[config.mk]
export PLATFORM = ihp-sg13g2
export DESIGN_NAME = lm32_mul_tracker
export DESIGN_NICKNAME = d
export VERILOG_FILES = /design/src/rtl/lm32_mul_tracker.sv
export SDC_FILE = /design/constraint.sdc
export NUM_CORES = 1
export LEC_CHECK = 0
export BUFFER_PORTS_ARGS = -buffer_cell sg13g2_buf_2
export CORE_AREA = 18 18 81 84
export CTS_CLUSTER_SIZE = 5
export DETAILED_ROUTE_END_ITERATION = 12
export DIE_AREA = 0 0 99 102
export PLACE_DENSITY = 0.78
export SLEW_MARGIN = 15
export SYNTH_ARGS = -nofsm -noshare
export SYNTH_HDL_FRONTEND = slang
export SYNTH_SLANG_ARGS = --single-unit
[constraint.sdc]
create_clock -name clk_i -period 1.3 [get_ports clk_i]
set_input_delay 0.065 -clock clk_i [delete_from_list [all_inputs] [get_ports clk_i]]
set_output_delay 0.065 -clock clk_i [all_outputs]
set_load 0.02 [all_outputs]
[src/rtl/lm32_mul_tracker.sv]
// -----------------------------------------------------------------------------
// lm32_mul_tracker
//
// Tracks the destination registers of multiplies as they move through the
// three-stage LM32 multiplier. The stages mirror the multiplier registers:
//   S1 - operand registers (advance when stall_x = 0)
//   S2 - product register  (advance when stall_m = 0)
//   S3 - result port       (advances every cycle)
// Each stage has a valid bit and a 5-bit destination tag. S2 also has a
// "fresh" flag. This ensures that an op held in S2 by a multi-cycle stall_m
// produces only one writeback pulse.
//
// Optional feature: define LM32_MUL_SCOREBOARD_EN to build the busy-register
// scoreboard (busy_o bitmap plus hazard_o check). Without the macro, both
// outputs are tied to 0 and no scoreboard logic is built.
//
// Ports
//   clk_i       in   1  clock, all state on the rising edge
//   rst_n_i     in   1  asynchronous active-low reset
//   stall_x     in   1  X-stage stall (gates S1)
//   stall_m     in   1  M-stage stall (gates S2)
//   issue_i     in   1  a multiply is presented in X
//   dest_i      in   5  destination register of the presented multiply
//   kill_x_i    in   1  discard the op presented in X
//   flush_i     in   1  discard every in-flight op
//   chk_a_i     in   5  source register A of the instruction in D
//   chk_b_i     in   5  source register B of the instruction in D
//   wb_valid_o  out  1  result port holds a fresh result
//   wb_dest_o   out  5  destination of that result
//   inflight_o  out  2  number of valid stages (0..3)
//   hazard_o    out  1  a source register matches an in-flight destination
//   busy_o      out 32  bitmap of in-flight destinations
// -----------------------------------------------------------------------------
module lm32_mul_tracker (
    input  logic        clk_i,
    input  logic        rst_n_i,
    input  logic        stall_x,
    input  logic        stall_m,
    input  logic        issue_i,
    input  logic [4:0]  dest_i,
    input  logic        kill_x_i,
    input  logic        flush_i,
    input  logic [4:0]  chk_a_i,
    input  logic [4:0]  chk_b_i,
    output logic        wb_valid_o,
    output logic [4:0]  wb_dest_o,
    output logic [1:0]  inflight_o,
    output logic        hazard_o,
    output logic [31:0] busy_o
);

    logic       s1_valid_reg;
    logic [4:0] s1_tag_reg;
    logic       s2_valid_reg;
    logic       s2_fresh_reg;
    logic [4:0] s2_tag_reg;
    logic       s3_valid_reg;
    logic [4:0] s3_tag_reg;

    always_ff @(posedge clk_i or negedge rst_n_i) begin
        if (!rst_n_i) begin
            s1_valid_reg <= 1'b0;
            s1_tag_reg   <= 5'd0;
            s2_valid_reg <= 1'b0;
            s2_fresh_reg <= 1'b0;
            s2_tag_reg   <= 5'd0;
            s3_valid_reg <= 1'b0;
            s3_tag_reg   <= 5'd0;
        end else begin
            // S1: operand registers. A flush wins over the stall hold.
            if (flush_i) begin
                s1_valid_reg <= 1'b0;
            end else if (!stall_x) begin
                s1_valid_reg <= issue_i & ~kill_x_i;
            end
            if (!stall_x) begin
                s1_tag_reg <= dest_i;
            end

            // S2: product register. The fresh flag marks the first cycle after
            // a load. This lets S3 capture the op exactly once, even when
            // stall_m holds S2 for several cycles.
            if (flush_i) begin
                s2_valid_reg <= 1'b0;
                s2_fresh_reg <= 1'b0;
            end else if (!stall_m) begin
                s2_valid_reg <= s1_valid_reg;
                s2_fresh_reg <= 1'b1;
            end else begin
                s2_fresh_reg <= 1'b0;
            end
            if (!stall_m) begin
                s2_tag_reg <= s1_tag_reg;
            end

            // S3: result port. It is never stalled.
            s3_valid_reg <= s2_valid_reg & s2_fresh_reg & ~flush_i;
            s3_tag_reg   <= s2_tag_reg;
        end
    end

    assign wb_valid_o = s3_valid_reg;
    assign wb_dest_o  = s3_tag_reg;
    assign inflight_o = {1'b0, s1_valid_reg} + {1'b0, s2_valid_reg} + {1'b0, s3_valid_reg};

`ifdef LM32_MUL_SCOREBOARD_EN
    // Register 0 is hard-wired to zero, so it never counts as busy.
    assign busy_o[0] = 1'b0;

    generate
        for (genvar gi = 1; gi < 32; gi++) begin : g_busy
            assign busy_o[gi] = (s1_valid_reg && (s1_tag_reg == 5'(gi)))
                              | (s2_valid_reg && (s2_tag_reg == 5'(gi)))
                              | (s3_valid_reg && (s3_tag_reg == 5'(gi)));
        end
    endgenerate

    assign hazard_o = busy_o[chk_a_i] | busy_o[chk_b_i];
`else
    // The source-register inputs have no function without the scoreboard.
    logic unused_chk;
    assign unused_chk = ^{chk_a_i, chk_b_i};
    assign busy_o     = 32'd0;
    assign hazard_o   = 1'b0;
`endif

endmodule
# Word level (Yosys, flattened, before mapping)
# Cells that the tools add are included.
dict set report totals {
  regBits 19
  out_inout_bits 41
  in_bits 22
  elab_cells 22
}
dict set report op_classes {
  addsub 2
  bitwise 5
  muxes 6
  n_eq_ne 2
}
# operator count
set op_table {}
lappend op_table {{$mux W1} 6}
lappend op_table {{$ne A2 B1 Y1 const B} 2}
lappend op_table {{$and A1 B1 Y1} 3}
lappend op_table {{$add A1 B1 Y2} 1}
lappend op_table {{$add A2 B1 Y2} 1}
lappend op_table {{$not A1 Y1} 2}

# Longest topological paths before layout
# Gate-level depths: netlist (run 1).
dict set report logic_depth {
  depth_word 4
  mapped_depth 4
  mapped_depth_nobuf 3
}

# Least setup slack after synthesis (run 1)
# Ideal clock, no wire load.
dict set report synth_timing {
  path_type {reg-to-output}
  startpoint {register s3_valid_reg, in the netlist wb_valid_o}
  endpoint {output port inflight_o[0]}
  path_buffers 0
  path_slack_ns 0.686
  t_required_ns 1.235
  path_stages_with_launch 3
  t_arrival_ns 0.549
  cell_sequence {dfrbpq_1 xnor2_1 xnor2_1}
}
dict set report synth_via {
  elab_chain_cells 1
}
# item line_no
set synth_lines {}
lappend synth_lines {{start, declared} 57} ;# logic s3_valid_reg;
lappend synth_lines {{start signal, assigned} 97} ;# s3_valid_reg <= s2_valid_reg & s2_fresh_reg & ~flush_i;
lappend synth_lines {{$add A2 B1 Y2} 104} ;# assign inflight_o = {1'b0, s1_valid_reg} + {1'b0, s2_valid_reg} + {1'b0, s3_valid_reg};
lappend synth_lines {{end, declared} 47} ;# output logic [1:0] inflight_o,
# Every way passes these cells.

# Worst setup path in the final report (run 1)
dict set report layout_timing {
  startpoint {register s1_valid_reg}
  endpoint {output port inflight_o[0]}
}
dict set report layout_via {
  elab_chain_cells 2
}
# item line_no
set layout_lines {}
lappend layout_lines {{start, declared} 52} ;# logic s1_valid_reg;
lappend layout_lines {{start signal, assigned} 74} ;# s1_valid_reg <= issue_i & ~kill_x_i;
lappend layout_lines {{$add A1 B1 Y2} 104}
lappend layout_lines {{$add A2 B1 Y2} 104}
# Every way passes these cells.

==> flow_summary_export.csv, run 1 <==
group,metric,value,unit
synth,yosysSeqAreaShare,60.5,%
timing,fin_tns_setup,0,ns
clocking,numCtsBuffers,5,
setup_path,critPathLaunchType,"flip-flop",
timing,finalMaxSlewViolations,0,
clocking,cts_tree,"done",
timing,finalHoldViolations,0,
placed_design,place_congestion,0.574,
synth,ys_ff_latch,19,
timing,finalSetupViolCount,0,
placed_design,port_buffers,19,
power_and_ir_drop,p_switching,210,uW
worst_hold_path,hold_path.class,"in -> reg",
synth,ys.warnings.count,1,
power_and_ir_drop,vdd_ir_drop_max,0.00230,V
grt,grtUsagemetal4,0,%
synth,muxShareOfSynthArea,12.4,%
setup_path,arrival,0.75,ns
power_and_ir_drop,p_sw_share,17.6,%
grt,grt_usage,3.67,%
die,initial_core_util,38.4,%
detailed_routing,via_count,432,
setup_path,critPathMaxStageDelay,0.24,ns
synth,synth_top_area_cell,"dfrbpq_1",
detailed_routing,avgViaCountPerCell,4.11,
finish,nets,128,
clocking,clock_sinks,19,
grt,use_metal3,6.32,%
setup_path,critPathMaxFanout,5,
setup_path,crit_type,"reg -> out",
setup_path,cp_slowest_cell,"dfrbpq_1",
synth,netlist_area,1540,um^2
clocking,clock-root-buffer,"buf_2",
clocking,clk_pin_slew,0.06,ns
detailed_routing,first_iter_violations,7,
finish,antennaDiodeCount,0,
timing,max-slew-margin-rel,91.2,%
power_and_ir_drop,leakage,148,nW
grt,antenna_found_initial,0,
grt,grt_pass1_vias,517,
grt,grt_first_pass_wirelength,3.77,mm
die,ioPinCount,63,
detailed_routing,first_pass_iters,4,
detailed_routing,drtAntennaViolNets,0,
timing,finClkSkew,0.00721,ns
setup_path,cp.required,1.24,ns
clocking,worstSkewPairLatency,0.18,ns
synth,synthTopCellsByArea,"dfrbpq_1, buf_1, mux2_2",
flow_run,maxCapViolCount,0,
synth,synth_compound_area_share,1.77,%
detailed_routing,wire_per_inst,24.6,um
timing,fin_crit_sh,62.9,%
grt,overflow,0,
synth,synth-simple-area-share,4.95,%
synth,synth_area_per_cell,19.2,um^2
timing,holdWs,0.0808,ns
setup_path,cp-end-kind,"primary output",
timing,fmax,1.22,GHz
synth,yosysTopAreaCellShare,60.5,%
grt,grt_use_metal2,8.56,%
detailed_routing,drc,0,
die,dieWidth,99,um
finish,num-fill-cells,240,
power_and_ir_drop,cellPowerDensity,680,nW/um^2
die,die_h,102,um
clocking,cts_max_level,2,
synth,yosysUniqueCellTypes,16,
die,num_rows,17,
die,fp.dieArea,10100,um^2
detailed_routing,wirelength,2.59,mm
synth,synth_comb_area_leader,"buffers and inverters",
synth,syn_inst,80,
status,status,"completed",
die,taps,0,
power_and_ir_drop,pwr-share-clk,16.0,%
setup_path,crit_chain,"xnor2_1 > xnor2_1 > buf_2",
timing,drv_fanout,0,
clocking,cts_resized,0,
timing,worstMarginPinSlew,0.221,ns
finish,drive_gt1_share,27.6,%
grt,grt.busiest_layer,"Metal2",
die,core_area,4010,um^2
power_and_ir_drop,p_seq_share,72.8,%
timing,rsz0062_at_grt,"false",
power_and_ir_drop,combPwrFrac,11.2,%
clocking,clockBufferDepth,2,
synth,synth-xor-area-share,1.89,%
power_and_ir_drop,p_int,981,uW
grt,grt_max_degree,9,
finish,area_growth,13.9,%
setup_path,crit_top_cell,"xnor2_1",
timing,fin_crit,0.818,ns
layer usage:
layer	up-vias	wire (um)	part of all wire, %
Metal1	253	-	-
Metal2	179	1390	54
Metal3	0	1200	46
Metal4	0	0	0
Metal5	-	0	0
timing repair:
action / in CTS / in global routing
hold endpoints to repair: 0 / 2
setup buffers: 0 / 0
endpoints found under the setup margin: 0 / 0
hold buffers: 0 / 1
worst max-delay path, delay by kind of cell, from the launching register on:
| family | cells | cell delay (ns) |
|---|---|---|
| xor+xnor | 2 | 0.22 |
| buf+inv | 1 | 0.11 |
| flops | 1 | 0.24 |
power groups by stage:
stage,Clock (mW),Sequential [mW],Combinational [mW]
after floorplan,0,0.888,0.0960
after global routing,0.217,0.872,0.144
final,0.190,0.868,0.134
after detailed placement,0,0.880,0.128
after global placement,0,0.877,0.125
after CTS,0.193,0.869,0.128
final cells by class:
class	instances	area (um^2)	share of cell area, %
Clock inverter	1	5.44	0.311
Timing Repair Buffer	22	203	11.6
Clock buffer	5	45.4	2.59
Sequential cell	19	931	53.1
Inverter	1	5.44	0.311
Tie cell	33	240	13.7
Multi-Input combinational cell	24	323	18.4
cell families after synthesis:
kind of cell / Yosys count
AO/OA/AOI/OAI: 3
multiplexers: 10
other: 1
XOR/XNOR: 2
flip-flops: 19
AND/OR/NAND/NOR: 9
buffers and inverters: 36
per-stage QoR:
step | utilization, % | power (mW) | cell area [um^2] | setup WS, ns | instances
finish | 43.7 | 1.19 | 1750 | 0.482 | 105
global route | 43.7 | 1.23 | 1750 | 0.421 | 105
CTS | 43.3 | 1.19 | 1740 | 0.477 | 104
detailed placement | 42.0 | 1.01 | 1690 | 0.682 | 98
global placement | 42.0 | 1.00 | 1690 | 0.687 | 98
floorplan | - | 0.984 | 1770 | 0.686 | 112
Yosys cell counts:
cell type and n:
tielo 1, nand2b_1 2, nand2_1 2, buf_1 33, buf_2 1, mux2_2 5
a21oi_1 2, o21ai_1 1, inv_1 1, xnor2_1 2, dfrbpq_1 19, and2_1 1
nor2_1 3, mux2_1 5, and3_1 1, buf_8 1
layout by cell type (no fill, tap or decap), drive strengths merged:
cell	Yosys	final
a21oi	2	2
and2	1	1
and3	1	1
buf	35	26
dfrbpq	19	19
dlygate4sd3	0	1
inv	1	2
mux2	10	10
nand2	2	2
nand2b	2	2
nor2	3	3
o21ai	1	1
tielo	1	33
xnor2	2	2
final timing paths:
path,slack [ns],cells past startpoint,endpoint,from
worst max register to register,0.73,3,s1_valid_reg,s1_valid_reg
worst min-delay path,0.08,2,s2_fresh_reg,stall_m
max in group asynchronous,0.92,2,s2_tag_reg[1],rst_n_i
min in group asynchronous,0.09,1,wb_dest_o[0],rst_n_i
worst max-delay path,0.48,3,inflight_o[0],s1_valid_reg
worst min register to register,0.21,0,wb_dest_o[1],s2_tag_reg[1]
Power figures use the tool's default switching activity.
==> run 2: changes to the inputs <==
==> constraint.sdc (replaced) <==
create_clock -name clk_i -period 0.8 [get_ports clk_i]
set_input_delay 0.04 -clock clk_i [delete_from_list [all_inputs] [get_ports clk_i]]
set_output_delay 0.04 -clock clk_i [all_outputs]
set_load 0.02 [all_outputs]
==> flow_summary_export.csv, run 2 (synthesized netlist as in run 1, its figures left out) <==
group,metric,value,unit
status,status,"completed",
clocking,cts_max_level,2,
grt,grt_max_degree,9,
placed_design,port_buffers,19,
setup_path,critPathLaunchType,"flip-flop",
timing,rsz0062_at_grt,"false",
die,dieWidth,99,um
grt,overflow,0,
finish,final_common_cell,"tielo",
setup_path,critPathMaxFanout,4,
setup_path,r2r_end,"s1_valid_reg",
finish,final_cell_mix,"tielo, buf_2, dfrbpq_1",
setup_path,cp_slowest_cell,"dfrbpq_2",
die,initial_core_util,38.4,%
setup_path,critical-path-top-delay-family,"flip-flops",
setup_path,ff2ff_path_depth,4,
clocking,clock-root-buffer,"buf_2",
grt,grt_pass1_vias,522,
clocking,clockBufferDepth,2,
die,taps,0,
power_and_ir_drop,cellPowerDensity,1090,nW/um^2
timing,drv_fanout,0,
power_and_ir_drop,leakage,147,nW
timing,fin_ws,0.0679,ns
timing,finalSetupViolCount,0,
grt,grt_usage,3.70,%
setup_path,arrival,0.69,ns
finish,final_area,1770,um^2
setup_path,crit_top_cell,"xnor2_1",
setup_path,r2r_start,"s1_valid_reg",
detailed_routing,wire_per_inst,24.1,um
power_and_ir_drop,finalPower,1.94,mW
timing,worstMarginPinSlew,0.218,ns
detailed_routing,metal3_length,1.19,mm
clocking,worstSkewPairLatency,0.17,ns
detailed_routing,avgViaCountPerCell,4.04,
worst_hold_path,hold_path.class,"in -> async",
timing,finClkSkew,0.00551,ns
die,die_h,102,um
detailed_routing,drtAntennaViolNets,0,
grt,grt_first_pass_wirelength,3.81,mm
finish,antennaDiodeCount,0,
setup_path,critPathMaxStageDelay,0.21,ns
die,num_rows,17,
setup_path,r2r_setup_slack,0.19,ns
finish,area_growth,15.1,%
detailed_routing,wirelength,2.58,mm
placed_design,place_congestion,0.574,
timing,max-slew-margin-rel,91.3,%
grt,antenna_found_initial,0,
finish,nets,130,
finish,final_core_util,44.2,%
die,fp.dieArea,10100,um^2
detailed_routing,via_count,432,
die,core_area,4010,um^2
timing,finalHoldViolations,0,
power_and_ir_drop,vdd_ir_drop_max,0.00375,V
timing,fin_crit_sh,91.5,%
finish,drive_gt1_share,29.0,%
clocking,clk_pin_slew,0.05,ns
detailed_routing,wl_metal4,0,um
detailed_routing,drc,0,
die,ioPinCount,63,
timing,finalMaxSlewViolations,0,
timing,fin_crit,0.732,ns
detailed_routing,first_pass_iters,4,
detailed_routing,first_iter_violations,7,
setup_path,crit_type,"reg -> out",
timing,fmax,1.37,GHz
setup_path,cp-end-kind,"primary output",
setup_path,cp.required,0.76,ns
setup_path,critPathBufInv,1,
clocking,numCtsBuffers,5,
clocking,cts_tree,"done",
setup_path,crit_chain,"xnor2_1 > xnor2_1 > buf_2",
placed_design,post-place-ws,0.207,ns
timing,fin_tns_setup,0,ns
clocking,clock_sinks,19,
placed_design,dpl_cell_area,1690,um^2
detailed_routing,wl_metal2,1.39,mm
flow_run,maxCapViolCount,0,
==> run 2: cell types whose count changed in the layout (fill, tap and decap cells not counted) <==
cell      before  now
dfrbpq_1      19   17
buf_1          2    4
dfrbpq_2       0    2
==> run 2: power by group <==
part           total [mW]  internal, mW  switching (mW)
logic               0.219        0.0836           0.136
registers            1.41          1.39          0.0252
clock network       0.307         0.128           0.179
==> run 2: timing repair <==
item | CTS | global route
gates resized for setup | 0 | 2
setup buffers | 0 | 2
endpoints found under the setup margin | 0 | 1
endpoints found under the hold margin | 2 | 0
hold buffers | 1 | 0
==> run 2: stage by stage <==
stage,hold WS [ns],instances
floorplan,0.0927,112
global placement,0.165,98
detailed placement,0.173,98
CTS,0.0571,105
global route,0.0409,107
finish,0.0579,107
==> run 2: area by class of cell <==
cell class / count / area, um^2
clock inverters: 1 / 5.44
repair buffers: 24 / 218
multi-input cells: 24 / 323
clock buffers: 5 / 45.4
inverters: 1 / 5.44
fillers: 241 / 2240
tie cells: 33 / 240
flip-flops and latches: 19 / 934
==> run 2: worst max-delay path by stage <==
stage	startpoint	end	slack, ns	depth (start not counted)
after floorplan	wb_valid_o	inflight_o[0]	0.21	2
after global placement	s1_valid_reg	inflight_o[0]	0.21	3
after detailed placement	s1_valid_reg	inflight_o[0]	0.21	3
after CTS	s1_valid_reg	inflight_o[0]	0.002	3
after global routing	wb_valid_o	inflight_o[0]	0.004	3
final	s1_valid_reg	inflight_o[0]	0.07	3
==> run 2: routing by layer <==
layer   global-route usage, %  vias up  part of all wire (%)
Metal4                      0        0                     0
Metal2                   8.74      175                    54
Metal1                      -      257                     -
Metal5                      0        -                     0
Metal3                   6.28        0                    46
==> run 2: worst register-to-register path: stages (launching register included) <==
cell and delay [ns]:
dfrbpq_2 0.21, buf_1 0.09, nand2_1 0.06, o21ai_1 0.04
and2_1 0.10
==> run 3: changes to the inputs <==
--- a/config.mk
+++ b/config.mk
@@ -5,7 +5,7 @@
 export SDC_FILE = /design/constraint.sdc
 export NUM_CORES = 1
 export LEC_CHECK = 0
-export BUFFER_PORTS_ARGS = -buffer_cell sg13g2_buf_2
+export BUFFER_PORTS_ARGS = -buffer_cell sg13g2_buf_1
 export CORE_AREA = 18 18 81 84
 export CTS_CLUSTER_SIZE = 5
 export DETAILED_ROUTE_END_ITERATION = 12
==> flow_summary_export.csv, run 3 (synthesized netlist as in run 1, its figures left out) <==
group,metric,value,unit
status,status,"completed",
die,num_rows,17,
die,die_h,102,um
timing,worstMarginPinSlew,0.214,ns
detailed_routing,drtAntennaViolNets,0,
power_and_ir_drop,vdd_ir_drop_max,0.00440,V
clocking,clockBufferDepth,2,
worst_hold_path,worstHoldPathCells,2,
finish,drive_gt1_share,12.0,%
grt,antenna_found_initial,0,
detailed_routing,via_count,442,
setup_path,critPathBufInv,1,
finish,nets,131,
setup_path,cp_slowest_cell,"dfrbpq_2",
setup_path,crit_cells,3,
grt,overflow,0,
placed_design,dpl_cell_area,1650,um^2
timing,drv_fanout,0,
detailed_routing,first_iter_violations,13,
grt,grt_usage,3.74,%
finish,final_cell_mix,"tielo, buf_1, dfrbpq_1",
die,taps,0,
finish,antennaDiodeCount,0,
detailed_routing,wirelength,2.54,mm
setup_path,crit_type,"reg -> out",
placed_design,dp.cells,98,
timing,fin_crit_sh,92.8,%
setup_path,crit_chain,"xnor2_1 > xnor2_1 > buf_2",
placed_design,hpwl,2.20,mm
clocking,cts_max_level,2,
setup_path,ff2ff_path_depth,5,
finish,area_growth,13.4,%
finish,layout.cells.non_filler,108,
die,dieWidth,99,um
placed_design,place_congestion,0.574,
detailed_routing,avgViaCountPerCell,4.09,
clocking,clock_sinks,19,
finish,num-fill-cells,246,
clocking,clk_pin_slew,0.05,ns
detailed_routing,first_pass_iters,4,
setup_path,critPathMaxStageDelay,0.21,ns
clocking,cts_tree,"done",
setup_path,arrival,0.70,ns
detailed_routing,drc,0,
timing,fin_crit,0.743,ns
grt,grt_max_degree,9,
timing,finalSetupViolCount,0,
timing,finalHoldViolations,0,
finish,final_area,1750,um^2
setup_path,cp-end-kind,"primary output",
die,core_area,4010,um^2
die,fp.dieArea,10100,um^2
timing,fmax,1.35,GHz
clocking,worstSkewPairLatency,0.18,ns
setup_path,cp.required,0.76,ns
power_and_ir_drop,leakage,148,nW
setup_path,critPathMaxFanout,3,
setup_path,crit_top_cell,"xnor2_1",
detailed_routing,wire_per_inst,23.6,um
clocking,numCtsBuffers,5,
flow_run,maxCapViolCount,0,
grt,grt_pass1_vias,509,
die,initial_core_util,38.4,%
power_and_ir_drop,cellPowerDensity,1100,nW/um^2
placed_design,port_buffers,19,
timing,max-slew-margin-rel,91.5,%
setup_path,r2r_setup_slack,0.12,ns
setup_path,critPathLaunchType,"flip-flop",
timing,finClkSkew,0.00586,ns
finish,final_common_cell,"tielo",
setup_path,critical-path-top-delay-family,"flip-flops",
worst_hold_path,hold_path.class,"in -> reg",
timing,finalMaxSlewViolations,0,
grt,grt_first_pass_wirelength,3.86,mm
clocking,clock-root-buffer,"buf_2",
die,ioPinCount,63,
## run 3: cell types whose count changed in the layout (fill, tap and decap cells not counted)
cell   delta
buf_2    -18
buf_1    +19
## run 3: final timing paths
check | start | endpoint
min in group asynchronous | rst_n_i | wb_dest_o[0]
max in group asynchronous | rst_n_i | wb_dest_o[1]
min reg2reg | s2_tag_reg[1] | wb_dest_o[1]
min | dest_i[1] | s1_tag_reg[1]
max | s1_valid_reg | inflight_o[0]
max reg2reg | s1_valid_reg | s1_valid_reg
## run 3: layout make-up
cell class	instances	area [um^2]	share of cell area, %
clock buffer	5	45.4	2.60
clock inverter	1	5.44	0.312
inverter	1	5.44	0.312
multi-input combinational	24	323	18.5
sequential	19	934	53.5
tie	33	240	13.7
timing repair buffer	25	192	11.0
## run 3: report_power, final
part | switching [mW] | internal (mW)
combinational | 0.135 | 0.0708
sequential | 0.0255 | 1.39
clock | 0.177 | 0.128
total | 0.338 | 1.58
## run 3: per-stage QoR
step	setup slack [ns]	setup TNS (ns)	utilization (%)	hold WS [ns]	power, mW
3_5_place_dp	0.175	0	41.2	0.188	1.62
6_report	0.0572	0	43.5	0.0643	1.92
3_3_place_gp	0.191	0	41.2	0.179	1.61
4_1_cts	0.0204	0	42.9	0.0583	1.93
2_1_floorplan	0.211	0	-	0.0927	1.60
5_1_grt	-0.00332	-0.00332	43.5	0.0349	2.00
## run 3: repair_timing
| action | 4_1_cts | 5_1_grt |
|---|---|---|
| hold buffers | 1 | 0 |
| setup buffers | 0 | 3 |
| setup endpoints to repair | 1 | 1 |
| pin swaps | 0 | 0 |
| endpoints found under the hold margin | 2 | 0 |
| gates resized for setup | 2 | 1 |
## run 3: layer usage
layer	routed length [um]	global-route usage (%)
Metal2	1360	8.89
Metal3	1190	6.32
Metal4	0	0
Metal5	0	0
